<file path="src/rtl/instr_fetch.sv">
// instr_fetch: program counter, program-memory address and instruction
// register for the decode stage. The memory read is combinational, so a word
// addressed by pc lands in ir on the next rising edge. The design has two
// modes, RUN and HALTED, and the halted flop is the whole mode encoding.
module instr_fetch #(
  parameter int unsigned A_BITS  = 5,
  // Opcode field instr[15:9] that identifies HALT in the instruction set.
  parameter logic [6:0]  HALT_OP = 7'h7F
) (
  input  logic              clk,
  input  logic              rst_n,
  output logic [A_BITS-1:0] pc,
  input  logic [15:0]       instr_in,
  input  logic              stall,
  input  logic              jump_en,
  input  logic [A_BITS-1:0] jump_target,
  output logic [15:0]       ir,
  output logic [A_BITS-1:0] ir_pc,
  output logic              ir_valid,
  output logic              halted,
  output logic [15:0]       fetch_count
);

  localparam logic [15:0] COUNT_MAX = 16'hFFFF;

  logic              is_halt;
  logic [A_BITS-1:0] pc_d;
  logic [15:0]       ir_d;
  logic [A_BITS-1:0] ir_pc_d;
  logic              ir_valid_d;
  logic              halted_d;
  logic [15:0]       fetch_count_d;

  // Decode the HALT opcode on the word currently returned for pc.
  assign is_halt = (instr_in[15:9] == HALT_OP);

  // Next-state selection: halted, then jump, then stall, then normal fetch.
  always_comb begin
    // NOTE: every output of this block gets a hold value first, so no path
    // leaves a signal unassigned and no latch is inferred.
    pc_d          = pc;
    ir_d          = ir;
    ir_pc_d       = ir_pc;
    ir_valid_d    = ir_valid;
    halted_d      = halted;
    fetch_count_d = fetch_count;

    if (halted) begin
      // Frozen until reset; only the valid flag drops.
      ir_valid_d = 1'b0;
    end else if (jump_en) begin
      // Redirect and squash the wrong-path word at pc (HALT included).
      pc_d       = jump_target;
      ir_valid_d = 1'b0;
    end else if (!stall) begin
      ir_d       = instr_in;
      ir_pc_d    = pc;
      ir_valid_d = 1'b1;
      if (fetch_count != COUNT_MAX) begin
        fetch_count_d = fetch_count + 16'd1;
      end
      if (is_halt) begin
        halted_d = 1'b1;
      end else begin
        // Wraps modulo 2^A_BITS with no flag.
        pc_d = pc + 1'b1;
      end
    end
  end

  // State registers with asynchronous active-low reset.
  always_ff @(posedge clk or negedge rst_n) begin
    // NOTE: sequential state uses non-blocking assignments so every flop
    // samples the pre-edge values regardless of statement order.
    if (!rst_n) begin
      pc          <= '0;
      ir          <= 16'h0000;
      ir_pc       <= '0;
      ir_valid    <= 1'b0;
      halted      <= 1'b0;
      fetch_count <= 16'h0000;
    end else begin
      pc          <= pc_d;
      ir          <= ir_d;
      ir_pc       <= ir_pc_d;
      ir_valid    <= ir_valid_d;
      halted      <= halted_d;
      fetch_count <= fetch_count_d;
    end
  end

endmodule

</file>
<file path="config.mk">
export PLATFORM = ihp-sg13g2
export DESIGN_NAME = instr_fetch
export DESIGN_NICKNAME = d
export VERILOG_FILES = /design/src/rtl/instr_fetch.sv
export SDC_FILE = /design/constraint.sdc
export NUM_CORES = 1
export LEC_CHECK = 0
export BUFFER_PORTS_ARGS = -buffer_cell sg13g2_buf_2
export CORE_MARGIN = 18
export CORE_UTILIZATION = 40
export DETAILED_ROUTE_END_ITERATION = 10
export GPL_ROUTABILITY_DRIVEN = 0
export PLACE_DENSITY = 0.65
export SYNTH_ARGS = -nofsm -noshare
export SYNTH_HDL_FRONTEND = slang
export SYNTH_SLANG_ARGS = --single-unit
</file>
<file path="constraint.sdc">
create_clock -name clk -period 2.2 [get_ports clk]
set_input_delay 0.33 -clock clk [delete_from_list [all_inputs] [get_ports clk]]
set_output_delay 0.33 -clock clk [all_outputs]
set_load 0.02 [all_outputs]
</file>
==> metrics.yaml, run 1 <==
fillerInstances: 525
grt_util_all_layers: 0.05703
drt_pass1_iterations: 4
total_power_uw: 1951
core_area_um2: 8981
leakage_uw: 0.3075
start_util: 0.4061
worst_pin_slew_ps: 282.9
drtIter0Drc: 87
syn_area_per_cell_um2: 21.20
syn_area_um2: 3647
max_stage_delay_ps: 270
yosysSeqAreaShare: 0.5911
cts_resized: 0
fanout_violations: 0
crit_slowest_cell: "or3_1"
r2r_end: "fetch_count[14]"
status: "complete, no violations"
crit_end: "fetch_count[14]"
final_antenna_net_count: 0
synth_cell_types: 30
ioPinCount: 69
slew_headroom: 0.8872
worst-path-max-fanout: 7
grt_antenna_before_repair: 0
syn_nets: 197
layout_commonest_cell: "buf_2"
antenna_cells: 0
placed_area_um2: 4282
n_tap_cell: 0
num_rows: 25
clock-sinks: 44
tns_ps: 0
critPathKind: "flop to flop"
cp.arrival_ps: 1380
fin_worst_skew_ps: 2.392
cp.required_ps: 2310
drc_errors: 0
finalSetupViolCount: 0
syn_inst: 172
final_layout_size_suffix_gt1_frac: 0.3113
fin_ws_ps: 933.5
routedWlPerCell_um: 26.72
die_area_um2: 17290
h-tree-depth: 3
startpoint: "halted"
fin_crit_ps: 1266
yosys.area.top_type: "dfrbpq_1"
nets: 280
yosys_register_bits: 44
grt_overflow: 0
clockBufferDepth: 2
reg2reg_setup_slack_ps: 930
numCtsBuffers: 9
hold_class: "input port to flop"
crit_chain: "or3_1 -> nor4_2 -> nor2b_1 -> mux2_1"
tritoncts: "built"
yosys.area.top_type_share: 0.5911
cts_setup_buffers: 0
place_hpwl_um: 5535
ys.flop_type: "dfrbpq_1"
syn_to_final_growth_pct: 21.59
vias: 1498
cp-end-kind: "flop"
stdcell_area_um2: 4434
cts_root_buf: "buf_4"
post-route-util: 0.4937
cts.reportedPaths.clkPinSlew_ps: 40
routed_wl_um: 6867
grt_pass1_vias: 1656
drv_cap: 0
numPortBuffers: 68
fin_crit_sh: 0.5757
die_w_um: 131.5
p_per_area_nw_per_um2: 440.0
final_cell_mix: "buf_2 (68), dfrbpq_1 (44), mux2_1 (26)"
ys_warn_count: 1
clk_latency_ps: 230
grt_max_degree: 9
fmax_mhz: 789.6
hold_viol: 0
drv_slew: 0
ctsHoldBuffers: 0
place_ws_ps: 769.9
rr_worst_depth: 4
vias_per_cell: 5.829
vdd_ir_drop_max_mv: 1.768
r2r_start: "halted"
rsz0062_at_grt: "no"
synth_area_leaders: "dfrbpq_1 (59%), mux2_1 (13%), nand4_1 (2.4%)"
die_h_um: 131.5
grt_pass1_wl_um: 10770
worst_setup_path_start_kind: "flop"
-- power by group --
part | switching [uW] | internal [uW]
clock | 174 | 156
sequential | 74.0 | 1220
combinational | 171 | 153
-- worst min path at each step --
stage	from	end	slack, ps	cells after the start
floorplan	fetch_count[9]	fetch_count[9]	330	1
detailed placement	ir_valid	ir_valid	300	2
CTS	instr_in[1]	ir[1]	280	2
global placement	fetch_count[9]	fetch_count[9]	280	1
global route	instr_in[1]	ir[1]	270	2
finish	instr_in[1]	ir[1]	290	2
-- routing by layer --
metal	GRT usage	wire (um)
Metal3	0.09586	3426
Metal5	0	0
Metal2	0.1374	3402
Metal4	0	38
-- worst max-delay path, delay by kind of cell (launching register included) --
family | cells | cell delay [ps]
multiplexers | 1 | 190
flip-flops | 1 | 240
AND/OR/NAND/NOR | 3 | 740
-- cells by family after synthesis --
family          count (synthesis)  synth area share
compound gates                 18           0.05172
xor+xnor                        6           0.02388
buf+inv                        10           0.02090
flops                          44            0.5911
mux                            26            0.1294
simple gates                   68            0.1831
-- synth_stat cells, types with 4 or more instances --
| master | count |
|---|---|
| nand3_1 | 4 |
| nor2b_1 | 4 |
| dfrbpq_1 | 44 |
| nand2b_1 | 8 |
| inv_1 | 4 |
| xnor2_1 | 5 |
| nor2_1 | 10 |
| a21oi_1 | 8 |
| nand2_1 | 7 |
| mux2_1 | 26 |
| or2_1 | 5 |
| nand4_1 | 8 |
| and2_1 | 5 |
-- flip-flops by register name, indices dropped and copies added, names as in the netlist --
name         flops
ir_pc            5
halted           1
ir              16
pc               5
ir_valid         1
fetch_count     16
-- layout make-up --
type	count	area (um2)	area share
clock buffers	9	130.6	0.02946
clock inverters	4	21.77	0.004910
inverters	4	21.77	0.004910
multi-input cells	118	1415	0.3191
flip-flops and latches	44	2156	0.4861
repair buffers	78	689.5	0.1555
-- stage by stage --
stage               hold slack, ps  cells
finish                       289.2    257
global route                 266.2    257
CTS                          281.2    257
detailed placement           296.2    244
global placement             278.7    244
floorplan                    325.5    172
Power figures use the tool's default switching activity.
==> run 2, diff against run 1 <==
==> constraint.sdc (replaced) <==
create_clock -name clk -period 1.2 [get_ports clk]
set_input_delay 0.18 -clock clk [delete_from_list [all_inputs] [get_ports clk]]
set_output_delay 0.18 -clock clk [all_outputs]
set_load 0.02 [all_outputs]
==> run 2 against run 1 <==
  * Maximum frequency increased by 14%
  * Register-to-register slack got worse by 840 ps
  * Highest routed layer unchanged
  * Via count increased by 4.8%
  * Largest power group unchanged
  * Die area unchanged
==> metrics.yaml, run 2 (same netlist as run 1, synthesis figures left out) <==
drc_errors: 0
grt_antenna_before_repair: 0
drv_slew: 0
hold_viol: 0
slew_headroom: 0.9047
post-route-util: 0.5123
numPortBuffers: 68
die_area_um2: 17290
fin_worst_skew_ps: 4.561
routedWlPerCell_um: 26.66
fmax_mhz: 900.1
die_h_um: 131.5
cp.required_ps: 1310
fanout_violations: 0
core_area_um2: 8981
antenna_cells: 0
rsz0062_at_grt: "no"
cts_root_buf: "buf_4"
grt_pass1_wl_um: 10900
routed_wl_um: 7384
ioPinCount: 69
numCtsBuffers: 9
startpoint: "fetch_count[6]"
place_hpwl_um: 5861
cp-end-kind: "flop"
vias: 1570
clk_latency_ps: 230
final_antenna_net_count: 0
hold_class: "input port to flop"
drt_pass1_iterations: 4
drtIter0Drc: 106
fin_crit_sh: 0.9258
die_w_um: 131.5
stdcell_area_um2: 4601
ctsHoldBuffers: 0
tritoncts: "built"
layout_commonest_cell: "buf_2"
drv_cap: 0
worst-path-max-fanout: 4
vdd_ir_drop_max_mv: 6.187
status: "complete, no violations"
grt_util_all_layers: 0.05874
cts_resized: 0
fin_crit_ps: 1111
finalSetupViolCount: 0
grt_max_degree: 9
tns_ps: 0
worst_setup_path_start_kind: "flop"
vias_per_cell: 5.668
grt_pass1_vias: 1639
placed_area_um2: 4416
start_util: 0.4061
cts_setup_buffers: 0
syn_to_final_growth_pct: 26.17
cts.reportedPaths.clkPinSlew_ps: 40
p_per_area_nw_per_um2: 791.1
worst_pin_slew_ps: 238.9
reg_top3: "fetch_count x16, ir x16"
cp.arrival_ps: 1220
nets: 300
clockBufferDepth: 2
leakage_uw: 0.2987
final_layout_size_suffix_gt1_frac: 0.3032
place_ws_ps: 47.85
critPathKind: "flop to flop"
grt_overflow: 0
num_rows: 25
holdCritStartpoint: "instr_in[0]"
h-tree-depth: 3
r2r_start: "fetch_count[6]"
n_tap_cell: 0
final_cell_mix: "buf_2 (71), dfrbpq_1 (44), mux2_1 (26), buf_1 (26), nor2_1 (10)"
total_power_uw: 3640
fin_ws_ps: 89.06
clock-sinks: 44
fillerInstances: 520
-- run 2: cell types whose count changed in the layout (fill, tap and decap cells not counted), sizes merged --
| cell | change |
|---|---|
| buf | +20 |
-- run 2: layout make-up --
cell class,instances,area [um2],area share
clock buffers,9,130.6,0.02839
flip-flops and latches,44,2156,0.4685
repair buffers,98,856.4,0.1861
clock inverters,4,21.77,0.004732
inverters,4,21.77,0.004732
multi-input cells,118,1415,0.3076
-- run 2: path summary, 6_finish.rpt --
kind                              endpoint  slack [ps]  cells past startpoint
setup / recovery           fetch_count[14]          90                      5
max in group asynchronous   fetch_count[5]         650                      3
hold / removal                       ir[0]         140                      2
setup reg to reg           fetch_count[14]          90                      5
min in group asynchronous   fetch_count[6]         190                      1
hold reg to reg                   ir_valid         290                      2
-- run 2: worst max-delay path: stages (launching register included) --
cell and delay [ps]:
dfrbpq_1 190, nand4_1 120, buf_2 120, nor4_2 200
nor2b_1 180, mux2_1 180
-- run 2: per-stage QoR --
step | hold slack [ps] | instances
after floorplan | 251.5 | 172
after global placement | 287.5 | 262
after detailed placement | 287.5 | 262
after CTS | 126.8 | 275
after global routing | 113.0 | 277
final | 139.6 | 277
-- run 2: power breakdown --
part           internal [uW]  switching [uW]  total, uW
logic                    313             387        700
clock network            286             327        612
registers               2240            86.8       2330
-- run 2: routing by layer --
layer | wire length (um) | share of wire | global-route usage | vias up
Metal5 | 0 | 0 | 0 | -
Metal2 | 3692 | 0.50 | 0.1324 | 703
Metal1 | - | - | - | 857
Metal3 | 3657 | 0.50 | 0.1054 | 10
Metal4 | 33 | 0.0045 | 0 | 0
